File: config.mk
export PLATFORM = asap7
export DESIGN_NAME = lmh6401_spi_slave
export DESIGN_NICKNAME = d
export VERILOG_FILES = /design/src/rtl/lmh6401_pkg.sv /design/src/rtl/spi_pin_sync.sv /design/src/rtl/lmh6401_spi_slave.sv
export SDC_FILE = /design/constraint.sdc
export NUM_CORES = 1
export LEC_CHECK = 0
export BUFFER_PORTS_ARGS = -buffer_cell BUFx4_ASAP7_75t_R
export CAP_MARGIN = 15
export CORE_MARGIN = 1
export CORE_UTILIZATION = 40
export CORNER = TC
export CTS_CLUSTER_SIZE = 8
export DETAILED_ROUTE_END_ITERATION = 7
export PLACE_DENSITY = 0.69
export SYNTH_ARGS = -nofsm -noshare
export SYNTH_HDL_FRONTEND = slang
export SYNTH_HIERARCHICAL = 1
export SYNTH_MINIMUM_KEEP_SIZE = 0
export SYNTH_SLANG_ARGS = --single-unit
File: constraint.sdc
# times in ps, capacitances in fF
create_clock -name clk -period 300 [get_ports clk]
set_input_delay 15 -clock clk [delete_from_list [all_inputs] [get_ports clk]]
set_output_delay 15 -clock clk [all_outputs]
set_load 1 [all_outputs]
File: src/rtl/lmh6401_pkg.sv
// rtl/lmh6401_pkg.sv - shared LMH6401 SPI frame layout and slave state encoding
package lmh6401_pkg;

  localparam int FRAME_BITS = 16;
  localparam int RW_BIT     = 15;
  localparam int ADDR_MSB   = 14;
  localparam int ADDR_LSB   = 8;
  localparam int DATA_MSB   = 7;
  localparam int DATA_LSB   = 0;

  // Bit counter tops out here so long frames stay distinguishable from 16
  localparam logic [4:0] BIT_CNT_SAT = 5'd17;

  typedef struct packed {
    logic       rw;
    logic [6:0] addr;
    logic [7:0] data;
  } lmh6401_frame_t;

  typedef enum logic [1:0] {
    WAIT_IDLE = 2'd0,
    IDLE      = 2'd1,
    SHIFT     = 2'd2,
    COMMIT    = 2'd3
  } lmh6401_slave_state_t;

endpackage

File: src/rtl/spi_pin_sync.sv
// rtl/spi_pin_sync.sv - SPI pin synchronizer with SCK edge detect
module spi_pin_sync #(
  parameter int NUM_CHANNELS = 4,
  parameter int SYNC_STAGES  = 2
) (
  input  logic                    clk,
  input  logic                    reset,
  input  logic [NUM_CHANNELS-1:0] cs_n,
  input  logic                    sck,
  input  logic                    sdi,
  output logic [NUM_CHANNELS-1:0] cs_n_sync,
  output logic                    sdi_sync,
  output logic                    sck_rise,
  output logic                    sck_fall,
  output logic                    primed
);

  logic [NUM_CHANNELS-1:0] cs_pipe [SYNC_STAGES];
  logic [SYNC_STAGES-1:0]  sck_pipe;
  logic [SYNC_STAGES-1:0]  sdi_pipe;
  logic [SYNC_STAGES-1:0]  prime_pipe;
  logic                    sck_prev;

  // Synchronizer chains; prime_pipe marks when the chains hold real pin samples rather than reset values
  always_ff @(posedge clk) begin
    if (reset) begin
      for (int i = 0; i < SYNC_STAGES; i++) cs_pipe[i] <= '1;
      sck_pipe   <= '0;
      sdi_pipe   <= '0;
      prime_pipe <= '0;
      sck_prev   <= 1'b0;
    end else begin
      cs_pipe[0] <= cs_n;
      for (int i = 1; i < SYNC_STAGES; i++) cs_pipe[i] <= cs_pipe[i-1];
      sck_pipe   <= {sck_pipe[SYNC_STAGES-2:0], sck};
      sdi_pipe   <= {sdi_pipe[SYNC_STAGES-2:0], sdi};
      prime_pipe <= {prime_pipe[SYNC_STAGES-2:0], 1'b1};
      sck_prev   <= sck_pipe[SYNC_STAGES-1];
    end
  end

  assign cs_n_sync = cs_pipe[SYNC_STAGES-1];
  assign sdi_sync  = sdi_pipe[SYNC_STAGES-1];
  assign sck_rise  = sck_pipe[SYNC_STAGES-1] & ~sck_prev;
  assign sck_fall  = ~sck_pipe[SYNC_STAGES-1] & sck_prev;
  assign primed    = prime_pipe[SYNC_STAGES-1];

endmodule

File: src/rtl/lmh6401_spi_slave.sv
// rtl/lmh6401_spi_slave.sv - LMH6401 SPI responder with per-channel register file and frame stream
module lmh6401_spi_slave
  import lmh6401_pkg::*;
#(
  parameter int NUM_CHANNELS = 4,
  parameter int SYNC_STAGES  = 2,
  parameter int NUM_REGS     = 8,
  parameter int GAIN_ADDR    = 2,
  localparam int CHAN_W      = (NUM_CHANNELS > 1) ? $clog2(NUM_CHANNELS) : 1
) (
  input  logic                      clk,
  input  logic                      reset,
  input  logic [NUM_CHANNELS-1:0]   cs_n,
  input  logic                      sck,
  input  logic                      sdi,
  output logic                      sdo,
  output logic [15:0]               frame_data,
  output logic [CHAN_W-1:0]         frame_chan,
  output logic                      frame_valid,
  input  logic                      frame_ready,
  output logic [8*NUM_CHANNELS-1:0] gain_out,
  output logic                      err_len,
  output logic                      err_multi_cs,
  output logic                      err_overflow
);

  localparam int REG_AW = (NUM_REGS > 1) ? $clog2(NUM_REGS) : 1;

  lmh6401_slave_state_t state, next_state;

  logic [NUM_CHANNELS-1:0] cs_n_sync, cs_low, chan_mask;
  logic                    sdi_sync, sck_rise, sck_fall, primed;
  logic [CHAN_W-1:0]       chan, first_low;
  logic [15:0]             shift_reg;
  logic [4:0]              bit_cnt;
  logic [7:0]              sdo_shift;
  logic                    sdo_q;
  logic [7:0]              regs [NUM_CHANNELS][NUM_REGS];
  logic                    start_frame, set_multi, set_len, do_commit;
  logic [6:0]              rd_addr;
  logic [7:0]              rd_data;
  lmh6401_frame_t          cur;

  spi_pin_sync #(
    .NUM_CHANNELS (NUM_CHANNELS),
    .SYNC_STAGES  (SYNC_STAGES)
  ) u_sync (
    .clk       (clk),
    .reset     (reset),
    .cs_n      (cs_n),
    .sck       (sck),
    .sdi       (sdi),
    .cs_n_sync (cs_n_sync),
    .sdi_sync  (sdi_sync),
    .sck_rise  (sck_rise),
    .sck_fall  (sck_fall),
    .primed    (primed)
  );

  assign cs_low    = ~cs_n_sync;
  assign chan_mask = NUM_CHANNELS'(1) << chan;
  assign cur       = shift_reg;
  assign rd_addr   = {shift_reg[5:0], sdi_sync};
  assign rd_data   = (32'(rd_addr) < NUM_REGS) ? regs[chan][rd_addr[REG_AW-1:0]] : 8'h00;
  assign do_commit = (state == COMMIT);
  assign sdo       = sdo_q & (state == SHIFT);

  // Lowest-numbered selected channel; only used when exactly one is low
  always_comb begin
    first_low = '0;
    for (int i = NUM_CHANNELS - 1; i >= 0; i--) begin
      if (cs_low[i]) first_low = CHAN_W'(i);
    end
  end

  // State register
  always_ff @(posedge clk) begin
    if (reset) state <= WAIT_IDLE;
    else       state <= next_state;
  end

  // Next-state and frame control decisions from synchronized chip selects
  always_comb begin
    next_state  = state;
    start_frame = 1'b0;
    set_multi   = 1'b0;
    set_len     = 1'b0;
    case (state)
      WAIT_IDLE: if (primed && !(|cs_low)) next_state = IDLE;
      IDLE: begin
        if (|(cs_low & (cs_low - NUM_CHANNELS'(1)))) begin
          set_multi  = 1'b1;
          next_state = WAIT_IDLE;
        end else if (|cs_low) begin
          start_frame = 1'b1;
          next_state  = SHIFT;
        end
      end
      SHIFT: begin
        if (|(cs_low & ~chan_mask)) begin
          set_multi  = 1'b1;
          next_state = WAIT_IDLE;
        end else if (!cs_low[chan]) begin
          if (bit_cnt == 5'd16) begin
            next_state = COMMIT;
          end else begin
            set_len    = 1'b1;
            next_state = IDLE;
          end
        end
      end
      COMMIT:  next_state = IDLE;
      default: next_state = WAIT_IDLE;
    endcase
  end

  // Deserializer, read-data serializer and error pulse registers
  always_ff @(posedge clk) begin
    if (reset) begin
      chan         <= '0;
      shift_reg    <= '0;
      bit_cnt      <= '0;
      sdo_shift    <= '0;
      sdo_q        <= 1'b0;
      err_len      <= 1'b0;
      err_multi_cs <= 1'b0;
      err_overflow <= 1'b0;
    end else begin
      err_len      <= set_len;
      err_multi_cs <= set_multi;
      err_overflow <= do_commit && frame_valid && !frame_ready;
      if (start_frame) begin
        chan      <= first_low;
        shift_reg <= '0;
        bit_cnt   <= '0;
        sdo_shift <= '0;
      end else if (state == SHIFT && sck_rise) begin
        shift_reg <= {shift_reg[14:0], sdi_sync};
        bit_cnt   <= (bit_cnt == BIT_CNT_SAT) ? BIT_CNT_SAT : bit_cnt + 5'd1;
        if (bit_cnt == 5'd7) sdo_shift <= shift_reg[6] ? rd_data : 8'h00;
      end
      if (state != SHIFT) begin
        sdo_q <= 1'b0;
      end else if (sck_fall) begin
        if (bit_cnt >= 5'd8 && bit_cnt <= 5'd15) begin
          sdo_q     <= sdo_shift[7];
          sdo_shift <= {sdo_shift[6:0], 1'b0};
        end else begin
          sdo_q <= 1'b0;
        end
      end
    end
  end

  // Register file; writes land on COMMIT even when the stream drops the frame
  always_ff @(posedge clk) begin
    if (reset) begin
      for (int c = 0; c < NUM_CHANNELS; c++)
        for (int r = 0; r < NUM_REGS; r++) regs[c][r] <= 8'h00;
    end else if (do_commit && !cur.rw && 32'(cur.addr) < NUM_REGS) begin
      regs[chan][cur.addr[REG_AW-1:0]] <= cur.data;
    end
  end

  // Output stream holding register: keep an unaccepted frame, replace on same-cycle handshake
  always_ff @(posedge clk) begin
    if (reset) begin
      frame_valid <= 1'b0;
      frame_data  <= '0;
      frame_chan  <= '0;
    end else if (do_commit && !(frame_valid && !frame_ready)) begin
      frame_valid <= 1'b1;
      frame_data  <= shift_reg;
      frame_chan  <= chan;
    end else if (frame_valid && frame_ready) begin
      frame_valid <= 1'b0;
    end
  end

  // Export the gain register of every channel
  always_comb begin
    gain_out = '0;
    for (int c = 0; c < NUM_CHANNELS; c++) gain_out[8*c +: 8] = regs[c][GAIN_ADDR];
  end

endmodule

File: asap7_excerpts/config.mk
# Excerpt of asap7/config.mk
# The design's config.mk overrides what is set with ?=.
export DONT_USE_CELLS          = *x1p*_ASAP7* *xp*_ASAP7*
export DONT_USE_CELLS          += SDF* ICG*
export IO_PLACER_H             ?= M4
export IO_PLACER_V             ?= M5
export PLACE_DENSITY ?= 0.60
export MIN_ROUTING_LAYER       ?= M2
export MIN_CLK_ROUTING_LAYER   ?= M4
export MAX_ROUTING_LAYER       ?= M7
File: asap7_excerpts/tech.lef
# Excerpt of asap7/lef/asap7_tech_1x_201209.lef
LAYER M1
  TYPE ROUTING ;
  DIRECTION VERTICAL ;
  PITCH 0.036 ;
  WIDTH 0.018 ;
END M1
LAYER M2
  TYPE ROUTING ;
  DIRECTION HORIZONTAL ;
  WIDTH 0.018 ;
  PITCH 0.045 0.036 ;
END M2
LAYER M3
  TYPE ROUTING ;
  DIRECTION VERTICAL ;
  PITCH 0.036 ;
  WIDTH 0.018 ;
END M3
LAYER M4
  TYPE ROUTING ;
  DIRECTION HORIZONTAL ;
  PITCH 0.048 ;
  WIDTH 0.024 ;
END M4
LAYER M5
  TYPE ROUTING ;
  DIRECTION VERTICAL ;
  PITCH 0.048 ;
  WIDTH 0.024 ;
END M5
LAYER M6
  TYPE ROUTING ;
  DIRECTION HORIZONTAL ;
  PITCH 0.064 ;
  WIDTH 0.032 ;
END M6
LAYER M7
  TYPE ROUTING ;
  DIRECTION VERTICAL ;
  PITCH 0.064 ;
  WIDTH 0.032 ;
  TYPE ROUTING ;
  DIRECTION VERTICAL ;
END M7
# Excerpt of asap7/lef/asap7sc7p5t_28_R_1x_220121a.lef
SITE asap7sc7p5t
  CLASS CORE ;
  SIZE 0.054 BY 0.270 ;
END asap7sc7p5t
File: asap7_excerpts/setRC.tcl
# Excerpt of asap7/setRC.tcl
# kohm/um and fF/um, for estimates until the routed wires are extracted.
set_layer_rc -layer M2 -resistance 4.62311E-02 -capacitance 1.84542E-01
set_layer_rc -layer M3 -resistance 3.63251E-02 -capacitance 1.53955E-01
set_layer_rc -layer M4 -resistance 2.03083E-02 -capacitance 1.89434E-01
set_layer_rc -layer M5 -resistance 1.93005E-02 -capacitance 1.71593E-01
set_layer_rc -layer M6 -resistance 1.18619E-02 -capacitance 1.76146E-01
set_layer_rc -layer M7 -resistance 1.25311E-02 -capacitance 1.47030E-01
set_wire_rc -signal -resistance 3.23151E-02 -capacitance 1.73323E-01
set_wire_rc -clock -resistance 5.13971E-02 -capacitance 1.44549E-01
File: asap7_excerpts/cells.lib
/* An excerpt, not the whole library; the values are those that the flow read. It holds, for a
   selection of cell families, the type with the most total area after synthesis of the first run.
   It also covers part of the worst setup path after synthesis of the first run. Some of that path's
   arcs have their delay table, with only the index points near the path's slews and loads. Where
   several tables fit an arc's edges, the slowest sets its delay; tables that set no delay on this
   path are left out. The other tables are samples, cut to their first index points. Units and
   nominal conditions, the same in each file, are given once. Other cells, attributes and tables are
   omitted. */
/* asap7/lib/NLDM/asap7sc7p5t_AO_RVT_TT_nldm_211120.lib.gz */
library (asap7sc7p5t_AO_RVT_TT_nldm_211120) {
  delay_model : table_lookup;
  capacitive_load_unit (1,ff);
  leakage_power_unit : "1pW";
  time_unit : "1ps";
  voltage_unit : "1V";
  input_threshold_pct_fall : 50;
  input_threshold_pct_rise : 50;
  nom_temperature : 25;
  nom_voltage : 0.7;
  output_threshold_pct_fall : 50;
  output_threshold_pct_rise : 50;
  slew_lower_threshold_pct_fall : 10;
  slew_lower_threshold_pct_rise : 10;
  slew_upper_threshold_pct_fall : 90;
  slew_upper_threshold_pct_rise : 90;
  operating_conditions (PVT_0P7V_25C) {
    process : 1;
    temperature : 25;
    voltage : 0.7;
  }
  lu_table_template (delay_template_7x7_x1) {
    variable_1 : input_net_transition;
    variable_2 : total_output_net_capacitance;
  }
  cell (AO222x2_ASAP7_75t_R) {
    area : 0.17496;
    pin (Y) {
      direction : output;
      function : "(A1 * A2) + (B1 * B2) + (C1 * C2)";
      timing () {
        related_pin : "B1";
        timing_sense : positive_unate;
        timing_type : combinational;
        when : "(A1 * !A2 * B2 * !C1 * !C2)";
        cell_rise (delay_template_7x7_x1) {
          index_1 ("10, 20");
          index_2 ("1.44, 2.88");
          values ( \
            "26.7921, 30.7746", \
            "30.1162, 34.0883" \
          );
        }
      }
    }
    pin (A1) {
      direction : input;
      capacitance : 0.547959;
    }
    pin (A2) {
      direction : input;
      capacitance : 0.514666;
    }
    pin (B1) {
      direction : input;
      capacitance : 0.544398;
    }
    pin (B2) {
      direction : input;
      capacitance : 0.499046;
    }
    pin (C1) {
      direction : input;
      capacitance : 0.589144;
    }
    pin (C2) {
      direction : input;
      capacitance : 0.545787;
    }
  }
}
/* asap7/lib/NLDM/asap7sc7p5t_OA_RVT_TT_nldm_211120.lib.gz */
library (asap7sc7p5t_OA_RVT_TT_nldm_211120) {
  lu_table_template (delay_template_7x7_x1) {
    variable_1 : input_net_transition;
    variable_2 : total_output_net_capacitance;
  }
  cell (OAI21x1_ASAP7_75t_R) {
    area : 0.11664;
    leakage_power () {
      value : 140.085;
    }
    pin (Y) {
      direction : output;
      function : "(!A1 * !A2) + (!B)";
    }
    pin (A1) {
      direction : input;
      capacitance : 1.1124;
    }
    pin (A2) {
      direction : input;
      capacitance : 0.952497;
    }
    pin (B) {
      direction : input;
      capacitance : 1.25069;
    }
  }
  cell (OAI22x1_ASAP7_75t_R) {
    area : 0.1458;
    pin (Y) {
      direction : output;
      function : "(!A1 * !A2) + (!B1 * !B2)";
      timing () {
        related_pin : "B2";
        timing_sense : negative_unate;
        timing_type : combinational;
        when : "(A1 * A2 * !B1)";
        cell_rise (delay_template_7x7_x1) {
          index_1 ("10, 20");
          index_2 ("0.72, 1.44, 2.88");
          values ( \
            "13.6319, 16.5151, 22.1972", \
            "16.9102, 19.8147, 25.4412" \
          );
        }
      }
    }
    pin (A1) {
      direction : input;
      capacitance : 1.07027;
    }
    pin (A2) {
      direction : input;
      capacitance : 1.2082;
    }
    pin (B1) {
      direction : input;
      capacitance : 0.978748;
    }
    pin (B2) {
      direction : input;
      capacitance : 1.12179;
    }
  }
}
/* asap7/lib/NLDM/asap7sc7p5t_SEQ_RVT_TT_nldm_220123.lib */
library (asap7sc7p5t_SEQ_RVT_TT_nldm_220123) {
  power_lut_template (passive_power_template_7x1) {
    variable_1 : input_transition_time;
  }
  cell (DFFHQNx1_ASAP7_75t_R) {
    area : 0.2916;
    leakage_power () {
      value : 229.737;
    }
    pin (QN) {
      direction : output;
      function : "IQN";
    }
    pin (CLK) {
      direction : input;
      capacitance : 0.474736;
      internal_power () {
        when : "(!D * !QN)";
        fall_power (passive_power_template_7x1) {
          index_1 ("5, 10");
          values ( \
            "0.573837, 0.570405" \
          );
        }
      }
    }
    pin (D) {
      direction : input;
      capacitance : 0.558822;
    }
    ff (IQN,IQNN) {
      clocked_on : "CLK";
      next_state : "!D";
    }
  }
}
/* asap7/lib/NLDM/asap7sc7p5t_SIMPLE_RVT_TT_nldm_211120.lib.gz */
library (asap7sc7p5t_SIMPLE_RVT_TT_nldm_211120) {
  lu_table_template (delay_template_7x7_x1) {
    variable_1 : input_net_transition;
    variable_2 : total_output_net_capacitance;
  }
  cell (AND2x4_ASAP7_75t_R) {
    area : 0.1458;
    pin (Y) {
      direction : output;
      function : "(A * B)";
      timing () {
        related_pin : "A";
        timing_sense : positive_unate;
        timing_type : combinational;
        cell_rise (delay_template_7x7_x1) {
          index_1 ("5, 10, 20");
          index_2 ("2.88, 5.76");
          values ( \
            "19.0612, 22.6542", \
            "20.2724, 23.8726", \
            "22.5396, 26.1256" \
          );
        }
      }
    }
    pin (A) {
      direction : input;
      capacitance : 1.02282;
    }
    pin (B) {
      direction : input;
      capacitance : 0.986417;
    }
  }
  cell (NAND2x2_ASAP7_75t_R) {
    area : 0.1458;
    pin (Y) {
      direction : output;
      function : "(!A) + (!B)";
      timing () {
        related_pin : "B";
        timing_sense : negative_unate;
        timing_type : combinational;
        cell_fall (delay_template_7x7_x1) {
          index_1 ("10, 20, 40");
          index_2 ("2.88, 5.76, 11.52");
          values ( \
            "10.4692, 14.6821, 22.9604", \
            "13.2746, 17.8812, 26.0806", \
            "17.0663, 23.338, 32.9277" \
          );
        }
      }
    }
    pin (A) {
      direction : input;
      capacitance : 1.92205;
    }
    pin (B) {
      direction : input;
      capacitance : 2.03952;
    }
  }
  cell (OR3x1_ASAP7_75t_R) {
    area : 0.08748;
    leakage_power () {
      value : 98.7865;
    }
    pin (Y) {
      direction : output;
      function : "(A) + (B) + (C)";
    }
    pin (A) {
      direction : input;
      capacitance : 0.591509;
    }
    pin (B) {
      direction : input;
      capacitance : 0.553062;
    }
    pin (C) {
      direction : input;
      capacitance : 0.553348;
    }
  }
  cell (OR5x1_ASAP7_75t_R) {
    area : 0.11664;
    pin (Y) {
      direction : output;
      function : "(A) + (B) + (C) + (D) + (E)";
      timing () {
        related_pin : "D";
        timing_sense : positive_unate;
        timing_type : combinational;
        cell_fall (delay_template_7x7_x1) {
          index_1 ("10, 20");
          index_2 ("1.44, 2.88, 5.76, 11.52");
          values ( \
            "50.3696, 57.6235, 69.4994, 90.048", \
            "52.3726, 59.6515, 71.5095, 92.0576" \
          );
        }
      }
    }
    pin (A) {
      direction : input;
      capacitance : 0.516661;
    }
    pin (B) {
      direction : input;
      capacitance : 0.469667;
    }
    pin (C) {
      direction : input;
      capacitance : 0.468006;
    }
    pin (D) {
      direction : input;
      capacitance : 0.468636;
    }
    pin (E) {
      direction : input;
      capacitance : 0.505944;
    }
  }
}
* Use of the excerpt's cells after synthesis of the first run
** Cells by type
- DFFHQNx1 :: count 329, area of all instances 95.936 µm²
- OAI21x1 :: count 259, area of all instances 30.210 µm²
- OR3x1 :: count 289, area of all instances 25.282 µm²
- OAI22x1 :: count 8, area of all instances 1.166 µm²
- AO222x2 :: count 6, area of all instances 1.050 µm²
- AND2x4 :: count 4, area of all instances 0.583 µm²
- NAND2x2 :: count 2, area of all instances 0.292 µm²
- OR5x1 :: count 1, area of all instances 0.117 µm²
- other types (30) :: count 887, area of all instances 76.326 µm²
- total :: count 1785, area of all instances 230.962 µm²

* Worst setup path after synthesis of the first run, arc by arc
No wires, ideal clock.
** Start of the path
- Kind :: reg-to-reg
- Launch clock arrival :: 0.0 ps
** Arcs
- DFFHQNx1 :: timing arc CLK to QN, transitions rise to fall, input slew 0.0 ps, fanout 1, load 2.34 fF, arc delay 54.1 ps
- BUFx12f :: timing arc A to Y, transitions fall to fall, input slew 31.2 ps, fanout 7, load 8.52 fF, arc delay 26.1 ps
- INVx6 :: timing arc A to Y, transitions fall to rise, input slew 11.0 ps, fanout 5, load 4.16 fF, arc delay 8.7 ps
- AND2x4 :: timing arc A to Y, transitions rise to rise, input slew 9.3 ps, fanout 3, load 3.01 fF, arc delay 20.3 ps
- NAND2x2 :: timing arc B to Y, transitions rise to fall, input slew 12.2 ps, fanout 6, load 3.18 fF, arc delay 11.5 ps
- OR5x1 :: timing arc D to Y, transitions fall to fall, input slew 16.2 ps, fanout 6, load 3.73 fF, arc delay 62.4 ps
- OR3x1 :: timing arc B to Y, transitions fall to fall, input slew 37.2 ps, fanout 1, load 1.20 fF, arc delay 37.2 ps
- BUFx6f :: timing arc A to Y, transitions fall to fall, input slew 15.7 ps, fanout 7, load 7.58 fF, arc delay 23.2 ps
- OAI22x1 :: timing arc B2 to Y, transitions fall to rise, input slew 13.4 ps, fanout 1, load 0.54 fF, arc delay 14.0 ps
- AO222x2 :: timing arc B1 to Y, transitions rise to rise, input slew 18.2 ps, fanout 1, load 0.56 fF, arc delay 27.1 ps
** At the end point
- Data arrival time :: 284.6 ps
- Data required time :: 279.9 ps
- Slack :: -4.7 ps

==> results of run 1 <==
==> worst max-delay path: stages (launching register included) <==
cell	delay, ps
DFFHQNx3	65
BUFx12f	26
INVx6	16
BUFx6f	25
OA211x2	42
OR4x1	38
AND4x1	22
OA21x2	25
AO21x1	20
AO32x1	31
==> how the worst max path moves through the flow <==
stage | from | endpoint | slack, ps | cells past startpoint
floorplan | state[1] | sdo_shift[1] | -2 | 9
global placement | register | sdo_shift[4] | -26 | 8
detailed placement | register | sdo_shift[2] | -26 | 8
CTS | register | sdo_shift[6] | -21 | 9
global route | register | sdo_shift[7] | -30 | 9
finish | register | sdo_shift[7] | -29 | 9
==> where the power goes <==
part	switching, mW	leakage (nW)	total [mW]	internal (mW)
Combinational	0.143	189	0.261	0.118
Sequential	0.00955	72.6	1.35	1.34
Clock	0.573	25.2	1.69	1.12
Total	0.725	286	3.29	2.57
==> kinds of logic after synthesis <==
| kind of cell | after synthesis | synth area share |
|---|---|---|
| AND/OR/NAND/NOR | 609 | 0.234 |
| AO/OA/AOI/OAI | 530 | 0.260 |
| flip-flops | 329 | 0.415 |
| buffers and inverters | 314 | 0.0893 |
| XOR/XNOR | 2 | 0.00139 |
| adder cells (fa/ha/maj) | 1 | 0.000568 |
==> timing repair <==
action	4_1_cts	5_1_grt
hold endpoints to repair	30	1
setup buffers	1	2
gates resized for setup	24	46
hold buffers	31	1
endpoints found under the setup margin	104	140
pin swaps	1	11
cloned	3	1
==> placed cells by master, fill, tap and decap left out, types with 14 or more instances in the layout <==
master,Yosys,layout
NOR2x1,36,26
INVx1,127,127
AO22x1,33,29
BUFx16f,0,44
AND3x1,21,18
BUFx2,150,52
OA21x2,22,22
OR2x2,29,29
BUFx3,20,67
AND2x2,120,106
NAND2x1,94,86
OR3x1,289,287
AO21x1,103,103
BUFx6f,7,27
DFFHQNx1,329,318
OA211x2,76,76
BUFx4,1,62
AO221x1,14,14
AND2x4,4,18
OAI21x1,259,259
==> state kept, by name, summed over array words and instances (netlist names), named ones only <==
name               flops
bit_cnt                5
u_sync/cs_pipe         8
frame_data            16
err_len                1
frame_chan             2
u_sync/sdi_pipe        2
u_sync/sck_prev        1
u_sync/prime_pipe      2
chan                   2
err_overflow           1
cur                   16
state                  2
err_multi_cs           1
sdo_q                  1
u_sync/sck_pipe        2
frame_valid            1
regs                 256
sdo_shift              8
==> through the flow <==
step                power, mW  std cells
finish                   3.29       2050
global route             3.36       2050
CTS                      3.29       2047
detailed placement       1.61       1942
global placement         1.61       1942
floorplan                1.56       1785
==> routing by layer <==
metal / track usage / up-vias
M7: 0 / -
M6: 0 / 2
M5: 0.0218 / 5
M4: 0.0228 / 155
M3: 0.194 / 1066
M2: 0.233 / 9136
M1: - / 6238
==> cell type report <==
cell class | instances | area, um2 | share of cell area
multi-input combinational | 1142 | 117 | 0.446
inverter | 131 | 6.02 | 0.0230
clock buffer | 69 | 16.4 | 0.0627
tap | 176 | 5.13 | 0.0196
sequential | 329 | 96.1 | 0.367
clock inverter | 1 | 0.102 | 0.000389
timing repair buffer | 202 | 21.6 | 0.0823
==> metrics.md, run 1 <==
| Metric | Value |
|---|---|
| Vias in the first global route | 14838 |
| Clock skew | a little over 10 ps |
| M3 Routed Length | approximately 2.7 mm |
| Status | finished with violations |
| Initial DRC Count | 439 |
| Final Setup Violations | 8 |
| Syn Inst Count | roughly 1800 |
| Placed Instance Area | around 240 um2 |
| Count leader, synth | DFFHQNx1 |
| Clk buf depth | 3 |
| Final WL | 5.57 mm |
| # nets final | around 1900 |
| TNS Setup | -199 ps |
| Die Area | about 680 um2 |
| Yosys cell types | 38 |
| H-tree levels | 2 |
| Synthesized flop and latch total | around 330 |
| RSZ-0062 raised after global routing | true |
| Seq/Total Area, Yosys | 0.415 |
| FF-to-FF setup slack | -29 ps |
| Hold depth | 6 |
| Row Count | 88 |
| Final worst hold slack | 16.0 ps |
| # IOs | 64 |
| Syn_area_per_cell | 0.129 um2 |
| R2r worst-path depth | 9 |
| Leakage | around 290 nW |
| R2R Path End | sdo_shift[7] |
| M4 WL post-DR | 640 um |
| Max-Cap Viols | 0 |
| Via/cell ratio | 8.10 |
| Critical setup path kind | register to register |
| Fin worst setup slack | -29.4 ps |
| Vias | between 15000 and 20000 |
| Synth area leader | DFFHQNx1 |
| CP Data Arrival Time | approximately 410 ps |
| Crit-path max FO | 12 |
| Synthesis Warnings | 33 |
| CORE AREA | 570 um2 |
| DRT antenna net count | 0 |
| Hold Startpoint | sck |
| Syn_nets | between 1500 and 2000 |
| CP Launch Type | register |
| CTS tree | done |
| Main flop type after synthesis | DFFHQNx1 |
| M2 Wirelength | roughly 2.1 mm |
| Synth cell count leaders | DFFHQNx1, OR3x1, OAI21x1, BUFx2, INVx1 |
| GP Congestion | 0.593 |
| Peak VDD IR | 5.71 mV |
| Endpoints failing hold | 0 |
| Number of remaining DRC errors | 0 |
| Asr flop ratio synth | 0 |
| GR Util All Layers | 0.0968 |
| CTS Sinks | around 330 |
| Initial core utilization | 0.405 |
| Post-synthesis to final-layout area growth | 13.5% |
| Max-slew violations | between 90 and 100 |
| Die X | between 20 and 30 um |
| Yosys top cell area share | 0.415 |
| Failing checks | slew limit, setup timing |
| Crit path capture type | register |
| Largest net degree at the start of global routing | 147 |
| Relative slew slack | -0.271 |
| Chip Height | roughly 26 um |
| Post-DP HPWL | approximately 3.6 mm |
| Power Dens Cells | between 10000 and 15000 nW/um2 |
| Total gr overflow | 0 |
| Port Buffers | 63 |
| Fin crit share | 1.10 |
| Synthesized area | 231 um2 |
| Layout Cell Area excl Fill | between 200 and 300 um2 |
| Total CTS buffers | 47 |
| DRT Pass-1 Iters | 6 |
| Share of cells above drive strength 1 | 0.308 |
| Req. time, crit path | approximately 380 ps |
| CTS Root Cell | BUFx8 |
| Post-place setup slack | -26.3 ps |
| Fillers | 2636 |
| Clock slew seen by the registers of the worst setup and hold paths | approximately 10 ps |
| Min-delay worst type | input port to register |
| Ant diodes | 0 |
| FMAX | about 3000 MHz |
| Top cells by area, synth | DFFHQNx1, OAI21x1, OR3x1, BUFx2, AND2x2 |
| Worst Hold Endpoint | u_sync/sck_pipe[0] |
| WL/cell | between 2 and 3 um |
| Tmin final | ~330 ps |
| Slew @ Worst Pin | slightly above 400 ps |
| Global-route wire length before repair | ~8.3 mm |
| Post-layout util | 0.460 |
| Clk Latency, worst-skew pair | between 90 and 100 ps |
Power figures use the tool's default switching activity.
==> run 2: changes to the inputs <==
- BUFFER_PORTS_ARGS: -buffer_cell BUFx4_ASAP7_75t_R -> not set
- CORE_UTILIZATION: 40 -> 44
- CTS_CLUSTER_DIAMETER: not set -> 5
- DONT_BUFFER_PORTS: not set -> 1
- PLACE_DENSITY: 0.69 -> 0.72
==> run 2 against run 1 <==
  * The flow finishes with violations (setup timing)
  * Die area down 8.4%
  * Final area shrank 1.0%
  * Sequential share of layout area grew 0.37 points
  * Core utilization grew 4.1 points
  * Sequential power barely moved
  * Register-to-register slack lost 2 ps
  * Worst hold slack worse by 13 ps
==> metrics.md, run 2 (synthesized netlist as in run 1, its figures left out) <==
| Metric | Value |
|---|---|
| Clk Latency, worst-skew pair | 100 ps (was 95 ps) |
| Endpoints failing hold | 0 (unchanged) |
| CTS tree | done (unchanged) |
| Tmin final | 332 ps (was 329 ps) |
| Register area | 96.1 um2 (about the same) |
| CP Launch Type | register (unchanged) |
| Share of cells above drive strength 1 | 0.294 (was 0.308) |
| CTS Sinks | 329 (unchanged) |
| GR Util All Layers | 0.106 (was 0.0968) |
| Peak VDD IR | 5.51 mV (was 5.71 mV) |
| CORE AREA | 518 um2 (was 570 um2) |
| GP Congestion | 0.589 (was 0.593) |
| Largest net degree at the start of global routing | 270 (was 147) |
| Hold depth | 5 (was 6) |
| Failing checks | setup timing (was slew limit, setup timing) |
| # nets final | 1824 (was 1862) |
| Status | finished with violations (unchanged) |
| Fin crit share | 1.11 (was 1.10) |
| RSZ-0062 raised after global routing | true (unchanged) |
| WL/cell | 2.75 um (was 2.72 um) |
| Leakage | 278 nW (was 286 nW) |
| FF-to-FF setup slack | -32 ps (was -29 ps) |
| Post-synthesis to final-layout area growth | 12.4% (was 13.5%) |
| Clock slew seen by the registers of the worst setup and hold paths | 10 ps (about the same) |
| Final Setup Violations | 24 (was 8) |
| Min-delay worst type | input port to register (unchanged) |
| Critical setup path kind | register to register (unchanged) |
| Crit-path max FO | 9 (was 12) |
| Global-route wire length before repair | 8.33 mm (was 8.32 mm) |
| Ant diodes | 0 (unchanged) |
| Max-Cap Viols | 0 (unchanged) |
| Port Buffers | 0 (was 63) |
| Chip Height | 24.9 um (was 26.0 um) |
| Relative slew slack | 0.264 (was -0.271) |
| DRT Pass-1 Iters | 4 (was 6) |
| CTS Root Cell | BUFx8 (unchanged) |
| Initial core utilization | 0.446 (was 0.405) |
| FMAX | 3010 MHz (was 3040 MHz) |
| # IOs | 64 (unchanged) |
| Req. time, crit path | 381 ps (was 383 ps) |
| Final WL | 5.52 mm (was 5.57 mm) |
| Vias | 16571 (was 16602) |
| R2R Path End | sdo_shift[3] (was sdo_shift[7]) |
| Power Total | 3.44 mW (was 3.29 mW) |
| CP Data Arrival Time | 413 ps (about the same) |
| Number of remaining DRC errors | 0 (unchanged) |
| Crit path capture type | register (unchanged) |
| Vias in the first global route | 14976 (was 14838) |
| Fin worst setup slack | -31.9 ps (was -29.4 ps) |
| Area of the multi-input gates | 117 um2 (about the same) |
| Total gr overflow | 0 (unchanged) |
| Fillers | 2336 (was 2636) |
| Via/cell ratio | 8.26 (was 8.10) |
| Clock skew | 9.98 ps (was 10.1 ps) |
| Post-DP HPWL | 3.57 mm (was 3.60 mm) |
| Clk buf depth | 3 (unchanged) |
| Placed Instance Area | 232 um2 (was 239 um2) |
| Largest register FFs | 256 (unchanged) |
| Slew @ Worst Pin | 236 ps (was 407 ps) |
| Commonest non-fill, non-tap cells in the layout | DFFHQNx1, OR3x1, OAI21x1, INVx1 (was DFFHQNx1, OR3x1, OAI21x1, INVx1, AND2x2) |
| Total CTS buffers | 50 (was 47) |
| Top reg by flops | regs (unchanged) |
| Power Dens Cells | 13200 nW/um2 (was 12600 nW/um2) |
| Row Count | 84 (was 88) |
| Max-slew violations | 0 (was 96) |
| Die Area | 621 um2 (was 678 um2) |
| Hold Startpoint | reset (was sck) |
| DRT antenna net count | 0 (unchanged) |
| Post-place setup slack | -33.5 ps (was -26.3 ps) |
| Initial DRC Count | 444 (was 439) |
| H-tree levels | 2 (unchanged) |
| Layout Cell Area excl Fill | 260 um2 (was 262 um2) |
| R2r worst-path depth | 9 (unchanged) |
| Commonest non-fill, non-tap cell in the layout | DFFHQNx1 (unchanged) |
| Die X | 24.9 um (was 26.0 um) |
[run 2: changes by cell type in the layout (fill, tap and decap cells not counted), moves of 6 or more]
cell | before | now
BUFx4 | 62 | 0
BUFx3 | 67 | 75
BUFx4f | 2 | 8
NOR2x1 | 26 | 20
NOR2x2 | 10 | 16
[run 2: repair_timing]
action	4_1_cts	5_1_grt
setup endpoints to repair	114	177
setup buffers	4	4
cloned	3	1
hold buffers	43	3
pin swaps	5	32
hold endpoints to repair	279	56
[run 2: metrics by stage]
stage	hold WS [ps]	utilization	TNS [ps]	std cells
after global routing	2.18	0.501	-429	2006
after detailed placement	19.9	0.447	-886	1872
after global placement	19.8	0.447	-681	1872
after floorplan	19.7	-	-9.21	1785
after CTS	0.203	0.494	-385	1997
final	3.12	0.501	-274	2006
[run 2: final cells by class]
type / instances / share of cell area
Multi-Input combinational cell: 1142 / 0.451
Tap cell: 168 / 0.0189
Inverter: 131 / 0.0233
Clock buffer: 71 / 0.0685
Sequential cell: 329 / 0.370
Timing Repair Buffer: 161 / 0.0647
Clock inverter: 4 / 0.00348
[run 2: how the worst max path moves through the flow]
stage	depth (start not counted)	start	end	slack [ps]
global placement	8	register	sdo_shift[2]	-34
finish	9	register	sdo_shift[3]	-32
detailed placement	8	register	sdo_shift[4]	-33
floorplan	9	state[1]	sdo_shift[1]	-2
CTS	9	register	sdo_shift[1]	-24
global route	9	register	sdo_shift[4]	-34
[run 2: where the power goes]
| group | switching [mW] | total, mW | internal, mW |
|---|---|---|---|
| Clock | 0.613 | 1.84 | 1.23 |
| Combinational | 0.139 | 0.253 | 0.114 |
| Sequential | 0.0101 | 1.34 | 1.33 |
[run 2: layer usage]
| metal | track usage | wire (um) | up-vias |
|---|---|---|---|
| M1 | - | - | 6165 |
| M2 | 0.248 | 2060 | 9146 |
| M3 | 0.218 | 2750 | 1126 |
| M4 | 0.0287 | 588 | 132 |
| M5 | 0.0191 | 123 | 2 |
| M6 | 0 | 3 | 0 |
| M7 | 0 | 0 | - |
[run 2: worst max-delay path, cell delays in order, from the launching register on]
cell and delay (ps):
DFFHQNx3 75, BUFx12f 30, BUFx12f 21, AND2x2 23, AO21x1 21, AO22x1 27, AO221x1 39, OA21x2 29
OAI22x1 12, AO222x2 28
